[src/rtl/la_trace_decoder_if.sv]
// la_trace_decoder_if: packet stream in and expanded sample stream out.
// Revision: 1.0
`default_nettype none

interface la_trace_decoder_if #(
  parameter int pDATA_WIDTH = 32,
  parameter int pSIG_WIDTH  = 24
);
  logic [pDATA_WIDTH-1:0] s_tdata;
  logic                   s_tvalid;
  logic                   s_tready;
  logic                   s_tlast;
  logic [1:0]             s_tuser;
  logic [pSIG_WIDTH-1:0]  out_data;
  logic                   out_valid;
  logic                   out_ready;
  logic                   out_first;
  logic                   out_gap;
  logic                   out_last;
  logic [1:0]             out_tuser;

  modport slave (
    input  s_tdata, s_tvalid, s_tlast, s_tuser, out_ready,
    output s_tready, out_data, out_valid, out_first, out_gap, out_last, out_tuser
  );

  modport master (
    output s_tdata, s_tvalid, s_tlast, s_tuser, out_ready,
    input  s_tready, out_data, out_valid, out_first, out_gap, out_last, out_tuser
  );
endinterface

`default_nettype wire

[src/rtl/la_trace_decoder.sv]
// ---------------------------------------------------------------------------
// la_trace_decoder: expands run-length-encoded LA packets {rc, signals} into
// a per-cycle signal trace; optional repeat checker under LA_DEC_CHECK_EN.
// Revision: 1.0
// ---------------------------------------------------------------------------
`default_nettype none

module la_trace_decoder #(
  parameter int pDATA_WIDTH = 32,
  parameter int pSIG_WIDTH  = 24,
  parameter int pOVF_CNT_W  = 16
) (
  input  logic                  axi_clk,
  input  logic                  axi_reset_n,
  input  logic                  dec_clear,
  la_trace_decoder_if.slave     bus,
  output logic                  ovf_flag,
  output logic [pOVF_CNT_W-1:0] ovf_count
`ifdef LA_DEC_CHECK_EN
  ,
  output logic                  err_repeat,
  output logic [7:0]            err_count
`endif
);

  localparam logic [0:0] IDLE   = 1'b0;
  localparam logic [0:0] EXPAND = 1'b1;

  logic [0:0]            r_state;
  logic [7:0]            r_rem;
  logic [pSIG_WIDTH-1:0] r_data;
  logic                  r_first;
  logic                  r_gap;
  logic                  r_tlast;
  logic [1:0]            r_tuser;
  logic                  r_gap_pend;
  logic                  r_ovf_flag;
  logic [pOVF_CNT_W-1:0] r_ovf_count;

  logic [7:0]            w_rc;
  logic [pSIG_WIDTH-1:0] w_sig;
  logic                  w_accept;
  logic                  w_load;
  logic                  w_marker;
  logic                  w_hs;

  assign w_rc     = bus.s_tdata[pDATA_WIDTH-1 -: 8];
  assign w_sig    = bus.s_tdata[pSIG_WIDTH-1:0];
  assign w_hs     = (r_state == EXPAND) && bus.out_ready;
  // Ready looks through out_ready so the next packet loads as the last sample leaves.
  assign bus.s_tready = axi_reset_n && !dec_clear &&
                        ((r_state == IDLE) || (bus.out_ready && (r_rem == 8'd1)));
  assign w_accept = bus.s_tvalid && bus.s_tready;
  assign w_load   = w_accept && (w_rc != 8'd0);
  assign w_marker = w_accept && (w_rc == 8'd0);

  always_ff @(posedge axi_clk or negedge axi_reset_n) begin
    if (!axi_reset_n) begin
      r_state     <= IDLE;
      r_rem       <= 8'd0;
      r_data      <= '0;
      r_first     <= 1'b0;
      r_gap       <= 1'b0;
      r_tlast     <= 1'b0;
      r_tuser     <= 2'b00;
      r_gap_pend  <= 1'b0;
      r_ovf_flag  <= 1'b0;
      r_ovf_count <= '0;
    end else if (dec_clear) begin
      r_state     <= IDLE;
      r_rem       <= 8'd0;
      r_data      <= '0;
      r_first     <= 1'b0;
      r_gap       <= 1'b0;
      r_tlast     <= 1'b0;
      r_tuser     <= 2'b00;
      r_gap_pend  <= 1'b0;
      r_ovf_flag  <= 1'b0;
      r_ovf_count <= '0;
    end else begin
      if (w_load) begin
        r_state    <= EXPAND;
        r_rem      <= w_rc;
        r_data     <= w_sig;
        r_first    <= 1'b1;
        r_gap      <= r_gap_pend;
        r_tlast    <= bus.s_tlast;
        r_tuser    <= bus.s_tuser;
        r_gap_pend <= 1'b0;
      end else if (w_hs) begin
        r_rem   <= r_rem - 8'd1;
        r_first <= 1'b0;
        r_gap   <= 1'b0;
        if (r_rem == 8'd1) begin
          r_state <= IDLE;
        end
      end
      if (w_marker) begin
        r_gap_pend <= 1'b1;
        r_ovf_flag <= 1'b1;
        if (r_ovf_count != {pOVF_CNT_W{1'b1}}) begin
          r_ovf_count <= r_ovf_count + 1'b1;
        end
      end
    end
  end

  assign bus.out_valid = (r_state == EXPAND);
  assign bus.out_data  = r_data;
  assign bus.out_first = r_first;
  assign bus.out_gap   = r_gap;
  assign bus.out_last  = r_tlast && (r_rem == 8'd1);
  assign bus.out_tuser = r_tuser;
  assign ovf_flag      = r_ovf_flag;
  assign ovf_count     = r_ovf_count;

`ifdef LA_DEC_CHECK_EN
  logic [pSIG_WIDTH-1:0] r_prev_sig;
  logic                  r_prev_vld;
  logic                  r_err;
  logic [7:0]            r_err_cnt;

  // An unbroken repeat of the same signals should have been merged upstream.
  always_ff @(posedge axi_clk or negedge axi_reset_n) begin
    if (!axi_reset_n) begin
      r_prev_sig <= '0;
      r_prev_vld <= 1'b0;
      r_err      <= 1'b0;
      r_err_cnt  <= 8'd0;
    end else if (dec_clear) begin
      r_prev_sig <= '0;
      r_prev_vld <= 1'b0;
      r_err      <= 1'b0;
      r_err_cnt  <= 8'd0;
    end else if (w_load) begin
      r_prev_sig <= w_sig;
      r_prev_vld <= 1'b1;
      if (r_prev_vld && (w_sig == r_prev_sig) && !r_gap_pend) begin
        r_err <= 1'b1;
        if (r_err_cnt != 8'hFF) begin
          r_err_cnt <= r_err_cnt + 8'd1;
        end
      end
    end
  end

  assign err_repeat = r_err;
  assign err_count  = r_err_cnt;
`endif

endmodule

`default_nettype wire

[src/flat_wrapper.sv]
// flat-port wrapper written by rule: the top's interface ports become plain ports
module la_trace_decoder_flat 
#(
  parameter int pDATA_WIDTH = 32,
  parameter int pSIG_WIDTH  = 24,
  parameter int pOVF_CNT_W  = 16
)
  (axi_clk, axi_reset_n, dec_clear, ovf_flag, ovf_count, bus_s_tdata, bus_s_tvalid, bus_s_tlast, bus_s_tuser, bus_out_ready, bus_s_tready, bus_out_data, bus_out_valid, bus_out_first, bus_out_gap, bus_out_last, bus_out_tuser);
  la_trace_decoder_if #(.pDATA_WIDTH(pDATA_WIDTH), .pSIG_WIDTH(pSIG_WIDTH)) bus_i ();
  input  logic axi_clk;
  input  logic axi_reset_n;
  input  logic dec_clear;
  output logic ovf_flag;
  output logic [pOVF_CNT_W-1:0] ovf_count;
  input wire logic [$bits(bus_i.s_tdata)-1:0] bus_s_tdata;
  input wire logic [$bits(bus_i.s_tvalid)-1:0] bus_s_tvalid;
  input wire logic [$bits(bus_i.s_tlast)-1:0] bus_s_tlast;
  input wire logic [$bits(bus_i.s_tuser)-1:0] bus_s_tuser;
  input wire logic [$bits(bus_i.out_ready)-1:0] bus_out_ready;
  output wire logic [$bits(bus_i.s_tready)-1:0] bus_s_tready;
  output wire logic [$bits(bus_i.out_data)-1:0] bus_out_data;
  output wire logic [$bits(bus_i.out_valid)-1:0] bus_out_valid;
  output wire logic [$bits(bus_i.out_first)-1:0] bus_out_first;
  output wire logic [$bits(bus_i.out_gap)-1:0] bus_out_gap;
  output wire logic [$bits(bus_i.out_last)-1:0] bus_out_last;
  output wire logic [$bits(bus_i.out_tuser)-1:0] bus_out_tuser;
  assign bus_i.s_tdata = bus_s_tdata;
  assign bus_i.s_tvalid = bus_s_tvalid;
  assign bus_i.s_tlast = bus_s_tlast;
  assign bus_i.s_tuser = bus_s_tuser;
  assign bus_i.out_ready = bus_out_ready;
  assign bus_s_tready = bus_i.s_tready;
  assign bus_out_data = bus_i.out_data;
  assign bus_out_valid = bus_i.out_valid;
  assign bus_out_first = bus_i.out_first;
  assign bus_out_gap = bus_i.out_gap;
  assign bus_out_last = bus_i.out_last;
  assign bus_out_tuser = bus_i.out_tuser;
  la_trace_decoder #(.pDATA_WIDTH(pDATA_WIDTH), .pSIG_WIDTH(pSIG_WIDTH), .pOVF_CNT_W(pOVF_CNT_W)) u_core (.axi_clk(axi_clk), .axi_reset_n(axi_reset_n), .dec_clear(dec_clear), .bus(bus_i), .ovf_flag(ovf_flag), .ovf_count(ovf_count));
endmodule
[config.mk]
export PLATFORM = ihp-sg13g2
export DESIGN_NAME = la_trace_decoder_flat
export DESIGN_NICKNAME = d
export VERILOG_FILES = /design/src/rtl/la_trace_decoder_if.sv /design/src/rtl/la_trace_decoder.sv /design/src/flat_wrapper.sv
export SDC_FILE = /design/constraint.sdc
export NUM_CORES = 1
export LEC_CHECK = 0
export BUFFER_PORTS_ARGS = -buffer_cell sg13g2_buf_2
export CAP_MARGIN = 10
export CORE_AREA = 22 22 143 146
export CTS_CLUSTER_SIZE = 6
export DETAILED_ROUTE_END_ITERATION = 16
export DIE_AREA = 0 0 165 168
export MAX_ROUTING_LAYER = Metal4
export PLACE_DENSITY_LB_ADDON = 0.15
export SYNTH_ARGS = -nofsm -noshare
export SYNTH_HDL_FRONTEND = slang
export SYNTH_SLANG_ARGS = --single-unit
[constraint.sdc]
create_clock -name axi_clk -period 1.7 [get_ports axi_clk]
set_clock_uncertainty 0.05 [all_clocks]
set_input_delay 0.34 -clock axi_clk [delete_from_list [all_inputs] [get_ports axi_clk]]
set_output_delay 0.34 -clock axi_clk [all_outputs]
set_load 0.005 [all_outputs]
==> metrics.csv, run 1 <==
metric;value;unit
core region area;14600;um2
initial antenna violation count;0;
clock latency on the worst-skew pair;240;ps
Mean Syn Cell Area;16.4;um2
gr usage total;7.61;%
commonest register cell after synthesis;dfrbpq_1;
via count;2394;
top cells by count, synth;nand2_1, dfrbpq_1, o21ai_1;
Warnings, synthesis;1;
HPWL after DPL;8820;um
Reg clk slew, reported paths;50;ps
Crit Path Max Fanout;3;
leading area contributor after synthesis;dfrbpq_1;
synth-to-layout area growth;22.9;%
slew at the pin closest to its max-slew limit;271;ps
die height;168;um
CP peak stage delay;230;ps
die area;27700;um2
Worst setup EP type;output port;
reg-to-reg setup timing slack;150;ps
post-route ant nets;0;
vias in the first global route;2576;
Cells after Synth;306;
Metal4 usage;0;%
r2r endpoint;u_core.bus.out_data[5];
WHS Path Cells;3;
root buf cell;buf_4;
xor/xnor share of the synthesized area;2.32;%
post-synthesis compound-gate area fraction;11.3;%
slowest CP cell;or4_1;
Post-Syn Area;5010;um2
synthesized net count;346;
largest net degree at the start of global routing;9;
main combinational cell family by area after synthesis;simple AND/OR/NAND/NOR gates;
status;completed;
CP Cell Sequence;or4_1, nor4_2, buf_2, nand2_1, nand2_1, nor2b_2, buf_2;
Fin. Hold Viols;0;
Routed Wire Length;11100;um
clock tree buffer depth;2;
grt ovf;0;
layout cell share with drive strength beyond 1;26.8;%
Simple-Gate Fraction of Synth Area;25.4;%
drt drc;0;
row count;32;
Via density;5.63;
tap cells;0;
max-cap violation count;0;
startpoint types;register;
Slew Viols, Final;0;
WHS Endpoint;u_core.bus.out_data[16];
htree depth;3;
# diodes;0;
Peak VDD IR;0.00798;V
number of I/O pins;88;
CP Class;register to output port;
Final Setup Violations;0;
first-pass GRT wire length;16900;um
RR Startpoint;u_core.r_rem[4];
gpl congestion;0.679;
worst endpoint required time;1310;ps
Pleak;551;nW
final worst-path cycle share;93.5;%
max-fanout violation count;0;
Critical Path AT;1200;ps
Metal2 Use GR;13.4;%
count leader, synth;nand2_1;
initial DRC count;83;
Final #Nets;467;
critical hold path startpoint;bus_s_tdata[16];
CTS tree;built;
Area contributors post-synth;dfrbpq_1, nand2_1, o21ai_1;
Slew HR;89.2;%
area share of the largest cell type after synthesis;54.8;%
IO buf count;87;
WL per Instance;26.0;um
Clock Sinks;56;
most used routing layer;Metal2;
setup_tns;0;ps
Inserted Clock Buffers;9;
CTS Hold Bufs;0;
sequential share of the synthesized area;54.8;%
Max Clock Freq;629;MHz
Seq cells post-synth;56;
HP Class;primary input to register;
clock period minus worst slack;1590;ps
Synth cell types;32;
Starting Density;34.4;%
drt pass-1 iters;4;
routing usage on Metal3;9.08;%
Power Dens Cells;417;nW/um2
Die Span X;165;um
Worst R2R Path Depth;9;
RSZ-0062 raised after global routing;false;
Pwr Total;2.57;mW
mux share of post-synthesis cell area;1.81;%
==> placed cells by master, fill, tap and decap left out, types with 7 or more instances in the layout <==
master    instances
a21oi_1          14
nand2b_1          8
nor3_1           16
buf_4            12
buf_1            29
buf_2            91
and2_1            8
nand2_1          72
o21ai_1          34
inv_1            10
dfrbpq_1         54
a21o_1            7
nor2_1           20
==> layer usage <==
layer   vias up  routed length [um]
Metal1     1312                   -
Metal4        0                 150
Metal2     1055                5750
Metal3       27                5160
Metal5        -                   0
==> state kept, by name (all words and copies together), names as in the netlist <==
signal,count
u_core.r_tlast,1
u_core.r_rem,8
u_core.bus.out_data,24
u_core.bus.out_tuser,2
u_core.bus.out_gap,1
u_core.r_gap_pend,1
u_core.ovf_flag,1
u_core.bus.out_valid,1
u_core.ovf_count,16
u_core.bus.out_first,1
==> per-stage QoR <==
stage | worst slack [ps] | util [%] | area (um2) | instances | hold WS [ps]
floorplan | 287 | - | 5010 | 306 | 225
global placement | 83.2 | 41.1 | 5990 | 413 | 238
detailed placement | 39.4 | 41.2 | 6000 | 414 | 238
CTS | 1.02 | 42.1 | 6130 | 423 | 195
global route | 1.95 | 42.2 | 6150 | 425 | 180
finish | 110 | 42.2 | 6150 | 425 | 210
==> cells by family after synthesis <==
family | after synthesis
buffers and inverters | 27
multiplexers | 5
flip-flops | 56
XOR/XNOR | 8
AND/OR/NAND/NOR | 152
AO/OA/AOI/OAI | 58
==> worst max-delay path, delay by kind of cell (launching register included) <==
family | cells | cell delay (ps)
buf+inv | 2 | 190
flops | 1 | 200
simple gates | 5 | 580
==> layout make-up <==
class	instances	area [um2]
fillers	930	8420
flip-flops and latches	56	2750
repair buffers	127	1170
multi-input cells	223	2050
clock buffers	9	131
inverters	10	54.4
==> worst max-delay path by stage <==
stage,startpoint,to,slack (ps),depth (start not counted)
finish,u_core.r_rem[4],bus_s_tready,110,7
global route,u_core.r_rem[4],bus_s_tready,2,7
CTS,u_core.r_rem[4],bus_s_tready,1,7
detailed placement,axi_reset_n,u_core.bus.out_data[4],40,10
global placement,bus_s_tdata[31],u_core.ovf_count[0],80,8
floorplan,dec_clear,u_core.ovf_count[13],290,9
==> what timing repair did <==
item                                    in CTS  in global routing
pin swaps                                    1                  2
endpoints found under the setup margin       1                  4
setup buffers                                0                  2
gates resized for setup                      1                  3
==> where the power goes <==
group / internal, mW / switching [mW]
Combinational: 0.106 / 0.111
Clock: 0.196 / 0.277
Sequential: 1.85 / 0.0257
Total: 2.15 / 0.413
Note: power is estimated with default switching activity, not from simulation.
==> run 2: changes to the inputs <==
Settings changed: CORE_AREA 22 22 143 146 to 22 22 122 125, DIE_AREA 0 0 165 168 to 0 0 144 147, GPL_ROUTABILITY_DRIVEN from default to 1.
==> run 2 against run 1 <==
Register-to-register slack better by 60 ps. Die area decreased by 24%. Power down 0.57%. Utilization increased by 18 points. Largest power group unchanged. Cell area down 0.74%. Maximum frequency grew 0.37%. Wire length shrank 8.3%. Via count shrank 1.2%. Sequential power is essentially flat. Critical path type unchanged. Setup slack improved by 5.9 ps. Worst hold slack worse by 3.5 ps.
==> metrics.csv, run 2 (synthesis results as in run 1) <==
metric;value;unit;change
post-route ant nets;0;;unchanged
drt drc;0;;unchanged
clock period minus worst slack;1580;ps;-5.93 ps
max FFs per register;24;;unchanged
IO buf count;87;;unchanged
r2r endpoint;u_core.bus.out_data[21];;
die area;21200;um2;-24%
worst endpoint required time;1310;ps;about the same
Inserted Clock Buffers;9;;unchanged
Metal3 routed WL;4850;um;-5.9%
worst slack at placement;59.9;ps;+20.5 ps
via count;2365;;-1.2%
reg-to-reg setup timing slack;210;ps;+60 ps
die height;147;um;-13%
CTS tree;built;;
HP Class;primary input to register;;
Max Clock Freq;631;MHz;+0.37%
gr usage total;9.27;%;+1.7 points
drt pass-1 iters;4;;unchanged
startpoint types;register;;
Crit Path Max Fanout;3;;unchanged
final worst-path cycle share;93.2;%;-0.35 points
Peak VDD IR;0.00379;V;-53%
Final WS setup;116;ps;+5.93 ps
Via density;5.54;;-1.7%
core region area;10200;um2;-30%
Reg clk slew, reported paths;50;ps;about the same
RR Startpoint;u_core.r_rem[5];;
Power Dens Cells;418;nW/um2;+0.17%
tap cells;0;;unchanged
synth-to-layout area growth;22.0;%;
initial DRC count;125;;+51%
wire length on Metal4;68;um;-55%
Pwr Total;2.55;mW;-0.57%
vias in the first global route;2563;;-0.50%
max-cap violation count;0;;unchanged
sequential cell area;2750;um2;about the same
Slew Viols, Final;0;;unchanged
max-fanout violation count;0;;unchanged
Worst R2R Path Depth;9;;unchanged
gpl congestion;0.682;;+0.37%
CTS Hold Bufs;0;;unchanged
number of fill cells;566;;-39%
root buf cell;buf_4;;
row count;27;;-16%
Final Setup Violations;0;;unchanged
# diodes;0;;unchanged
hold slack final;206;ps;-3.47 ps
slew at the pin closest to its max-slew limit;342;ps;+71.2 ps
largest net degree at the start of global routing;9;;unchanged
Starting Density;49.1;%;+15 points
footprint of the multi-input gates;2040;um2;-0.18%
htree depth;3;;unchanged
Pleak;283;nW;-49%
clock tree buffer depth;2;;unchanged
Critical Path AT;1190;ps;about the same
critical hold path startpoint;bus_s_tlast;;
initial antenna violation count;0;;unchanged
grt ovf;0;;unchanged
commonest non-fill, non-tap cells in the layout;buf_2, nand2_1, dfrbpq_1;;
WL per Instance;23.7;um;-8.8%
HPWL after DPL;8140;um;-7.8%
commonest non-fill, non-tap cell in the layout;buf_2;;
Worst setup EP type;output port;;
Slew HR;86.4;%;-2.8 points
Clock Sinks;56;;unchanged
Fin. Hold Viols;0;;unchanged
status;completed;;
number of I/O pins;88;;unchanged
layout cell share with drive strength beyond 1;25.1;%;-1.8 points
first-pass GRT wire length;15700;um;-7.1%
Die Span X;144;um;-13%
clock latency on the worst-skew pair;240;ps;about the same
wire length on Metal2;5210;um;-9.4%
Routed Wire Length;10100;um;-8.3%
WHS Path Cells;3;;unchanged
WHS Endpoint;u_core.r_tlast;;
CP Class;register to output port;;
Final #Nets;469;;+0.43%
-- run 2: cell types whose count changed in the layout (fill, tap and decap cells not counted) --
cell,change
buf_1,+7
buf_4,-3
buf_8,-2
dfrbpq_1,+1
dfrbpq_2,-1
nor2b_1,+1
nor2b_2,-1
-- run 2: timing repair --
action / 4_1_cts / 5_1_grt
endpoints found under the setup margin: 0 / 1
resized for setup: 0 / 2
setup buffers: 0 / 4
-- run 2: worst max-delay path, stage by stage (launching register included) --
cell      delay [ps]
dfrbpq_1         190
or4_1            240
nor4_2           110
buf_2            110
nand2_1           50
nand2_1           50
nor2b_1          120
buf_2             90
-- run 2: worst max-delay path by stage --
stage                               start                   end  slack (ps)  depth (start not counted)
after global placement    bus_s_tdata[26]  u_core.ovf_count[13]         100                          8
final                     u_core.r_rem[5]          bus_s_tready         120                          7
after floorplan                 dec_clear  u_core.ovf_count[13]         290                          9
after CTS                 u_core.r_rem[2]          bus_s_tready           3                          7
after detailed placement  bus_s_tdata[26]  u_core.ovf_count[13]          60                          8
after global routing      u_core.r_rem[4]          bus_s_tready          -3                          7
-- run 2: power by group --
part | internal [mW] | switching (mW)
Combinational | 0.102 | 0.108
Sequential | 1.85 | 0.0255
Clock | 0.195 | 0.269
-- run 2: per-layer routing --
layer	global-route usage, %	vias to the layer above	part of all wire [%]
Metal5	-	-	0
Metal4	0	0	0.67
Metal3	11.0	16	48
Metal2	16.1	1037	51
Metal1	-	1312	-
-- run 2: layout make-up --
class,count,share of cell area (%)
Multi-Input combinational cell,223,33.5
Timing Repair Buffer,129,18.6
Inverter,10,0.891
Clock buffer,9,2.14
Sequential cell,56,44.9
-- run 2: metrics by stage --
step / std cells / TNS [ps] / utilization, % / cell area [um2]
3_5_place_dp: 414 / 0 / 58.3 / 5940
3_3_place_gp: 414 / 0 / 58.3 / 5940
5_1_grt: 427 / -2.53 / 59.9 / 6110
4_1_cts: 423 / 0 / 59.6 / 6070
2_1_floorplan: 306 / 0 / - / 5010
6_report: 427 / 0 / 59.9 / 6110
==> run 3: changes to the inputs <==
Settings changed: CORE_AREA 22 22 122 125 to 22 22 127 130, DIE_AREA 0 0 144 147 to 0 0 149 152.
Clock period 1.7 ns to 1.45 ns, I/O delays scaled along.
==> run 3 against run 2 <==
The flow now finishes with violations (negative setup slack). Flip-flop and latch count unchanged. Die area increased by 7.0%. Setup slack got worse by 220 ps. Worst hold slack got worse by 49 ps. Utilization increased by 3.5 points. Count of clock-buffer cells in the layout unchanged. First-iteration DRC count increased by 7.2%. Final cell count increased by 8.2%. Combinational power increased by 65%. Critical path type unchanged.
==> metrics.csv, run 3 (synthesis results as in run 1) <==
metric;value;unit;change
Final WS setup;-106;ps;-222 ps
Final Setup Violations;7;;+7
htree depth;3;;unchanged
Int Power;2.59;mW;+20%
wire length on Metal2;6470;um;+24%
Starting Density;45.2;%;-3.9 points
Reg power frac;71.0;%;-2.6 points
die height;152;um;+3.4%
HP Class;primary input to register;;
WHS Path Cells;3;;unchanged
core region area;11100;um2;+8.7%
slowest CP cell;or4_1;;
Power Dens Cells;441;nW/um2;+5.5%
clock latency on the worst-skew pair;240;ps;about the same
grt ovf;0;;unchanged
Pwr Total;3.10;mW;+21%
Worst setup EP type;output port;;
Reg clk slew, reported paths;50;ps;about the same
Switching Share;16.6;%;+0.77 points
gr usage total;9.41;%;+0.14 points
clock power share;17.8;%;-0.4 points
commonest non-fill, non-tap cell in the layout;buf_2;;
Worst R2R Path Depth;13;;+4
number of I/O pins;88;;unchanged
Slew Viols, Final;0;;unchanged
vias in the first global route;2647;;+3.3%
Psw;0.513;mW;+27%
drt pass-1 iters;4;;unchanged
Via density;5.56;;+0.36%
Fin. Hold Viols;0;;unchanged
Peak VDD IR;0.00301;V;-21%
synth-to-layout area growth;40.3;%;
Routed Wire Length;11400;um;+12%
WL per Instance;24.7;um;+3.9%
max-cap violation count;0;;unchanged
clock period minus worst slack;1560;ps;
layout cell share with drive strength beyond 1;37.9;%;+13 points
max-fanout violation count;0;;unchanged
gpl congestion;0.656;;-3.8%
CTS tree;built;;
clock tree buffer depth;2;;unchanged
Clock Sinks;56;;unchanged
final worst-path cycle share;107;%;
Final #Nets;504;;+7.5%
via count;2568;;+8.6%
max FFs per register;24;;unchanged
wire length on Metal4;199;um;+190%
CP Class;register to output port;;
worst slack at placement;-101;ps;-161 ps
largest net degree at the start of global routing;9;;unchanged
Metal3 routed WL;4730;um;-2.6%
Critical Path AT;1220;ps;+30 ps
Pleak;302;nW;+6.7%
CP Cell Sequence;or4_1, nor4_2, buf_2, nand2_2, nand2_2, nor2b_2, buf_2;;
worst endpoint required time;1110;ps;-200 ps
IO buf count;87;;unchanged
Slew HR;87.6;%;+1.2 points
Max Clock Freq;643;MHz;
failing checks;negative setup slack;;
CTS Hold Bufs;0;;unchanged
drt drc;0;;unchanged
Crit Path Max Fanout;2;;-1
root buf cell;buf_4;;
die area;22600;um2;+7.0%
startpoint types;register;;
initial antenna violation count;0;;unchanged
post-route ant nets;0;;unchanged
RSZ-0062 raised after global routing;true;;
Die Span X;149;um;+3.5%
combinational power share;11.2;%;+3.0 points
CP peak stage delay;240;ps;about the same
commonest non-fill, non-tap cells in the layout;buf_2, dfrbpq_1, buf_1;;
HPWL after DPL;8560;um;+5.2%
# diodes;0;;unchanged
tap cells;0;;unchanged
initial DRC count;134;;+7.2%
slew at the pin closest to its max-slew limit;312;ps;-30.0 ps
row count;28;;+3.7%
Inserted Clock Buffers;9;;unchanged
first-pass GRT wire length;17300;um;+10%
status;complete, but fails checks;;
[run 3: cell types whose count changed in the layout (fill, tap and decap cells not counted), sizes merged]
cell	change
buf	+35
[run 3: critical path: cells and delay by family, from the launching register on]
family,cells,cell delay [ps]
buffers and inverters,2,210
AND/OR/NAND/NOR,5,590
flip-flops,1,190
[run 3: per-layer routing]
| layer | up-vias | global-route usage, % | share of wire [%] |
|---|---|---|---|
| Metal1 | 1386 | - | - |
| Metal2 | 1132 | 17.7 | 57 |
| Metal3 | 50 | 10.3 | 41 |
| Metal4 | 0 | 0 | 1.7 |
| Metal5 | - | - | 0 |
[run 3: layout make-up]
cell class	instances	area (um2)
clock buffers	9	131
inverters	10	54.4
repair buffers	164	1860
flip-flops and latches	56	2740
fillers	572	4050
multi-input cells	223	2240
[run 3: repair_timing]
action | CTS | global route
setup buffers | 14 | 12
cloned | 0 | 0
gates resized for setup | 11 | 76
endpoints found under the setup margin | 17 | 52
pin swaps | 4 | 28
[run 3: worst paths after layout]
check                                       start                       to  slack, ps
min in group asynchronous             axi_reset_n  u_core.bus.out_data[18]        360
max in group asynchronous             axi_reset_n   u_core.bus.out_data[5]        390
max reg2reg                       u_core.r_rem[3]     u_core.bus.out_valid        -40
min reg2reg                u_core.bus.out_data[8]   u_core.bus.out_data[8]        250
min                                bus_s_tdata[1]   u_core.bus.out_data[1]        160
max                               u_core.r_rem[3]             bus_s_tready       -110
[run 3: per-stage QoR]
stage | area [um2] | TNS [ps] | cells | util (%) | hold slack, ps
final | 7030 | -281 | 462 | 63.5 | 157
after detailed placement | 6160 | -540 | 431 | 55.6 | 236
after CTS | 6440 | -175 | 454 | 58.1 | 143
after global routing | 7030 | -2100 | 462 | 63.5 | 134
after global placement | 6160 | -130 | 431 | 55.6 | 233
after floorplan | 5010 | 0 | 306 | - | 225
[run 3: power by group through the flow]
stage | registers (mW) | logic (mW) | clock network [mW]
floorplan | 2.23 | 0.109 | 0
global placement | 2.23 | 0.263 | 0
detailed placement | 2.23 | 0.266 | 0
CTS | 2.20 | 0.288 | 0.571
global route | 2.20 | 0.379 | 0.612
finish | 2.20 | 0.347 | 0.553
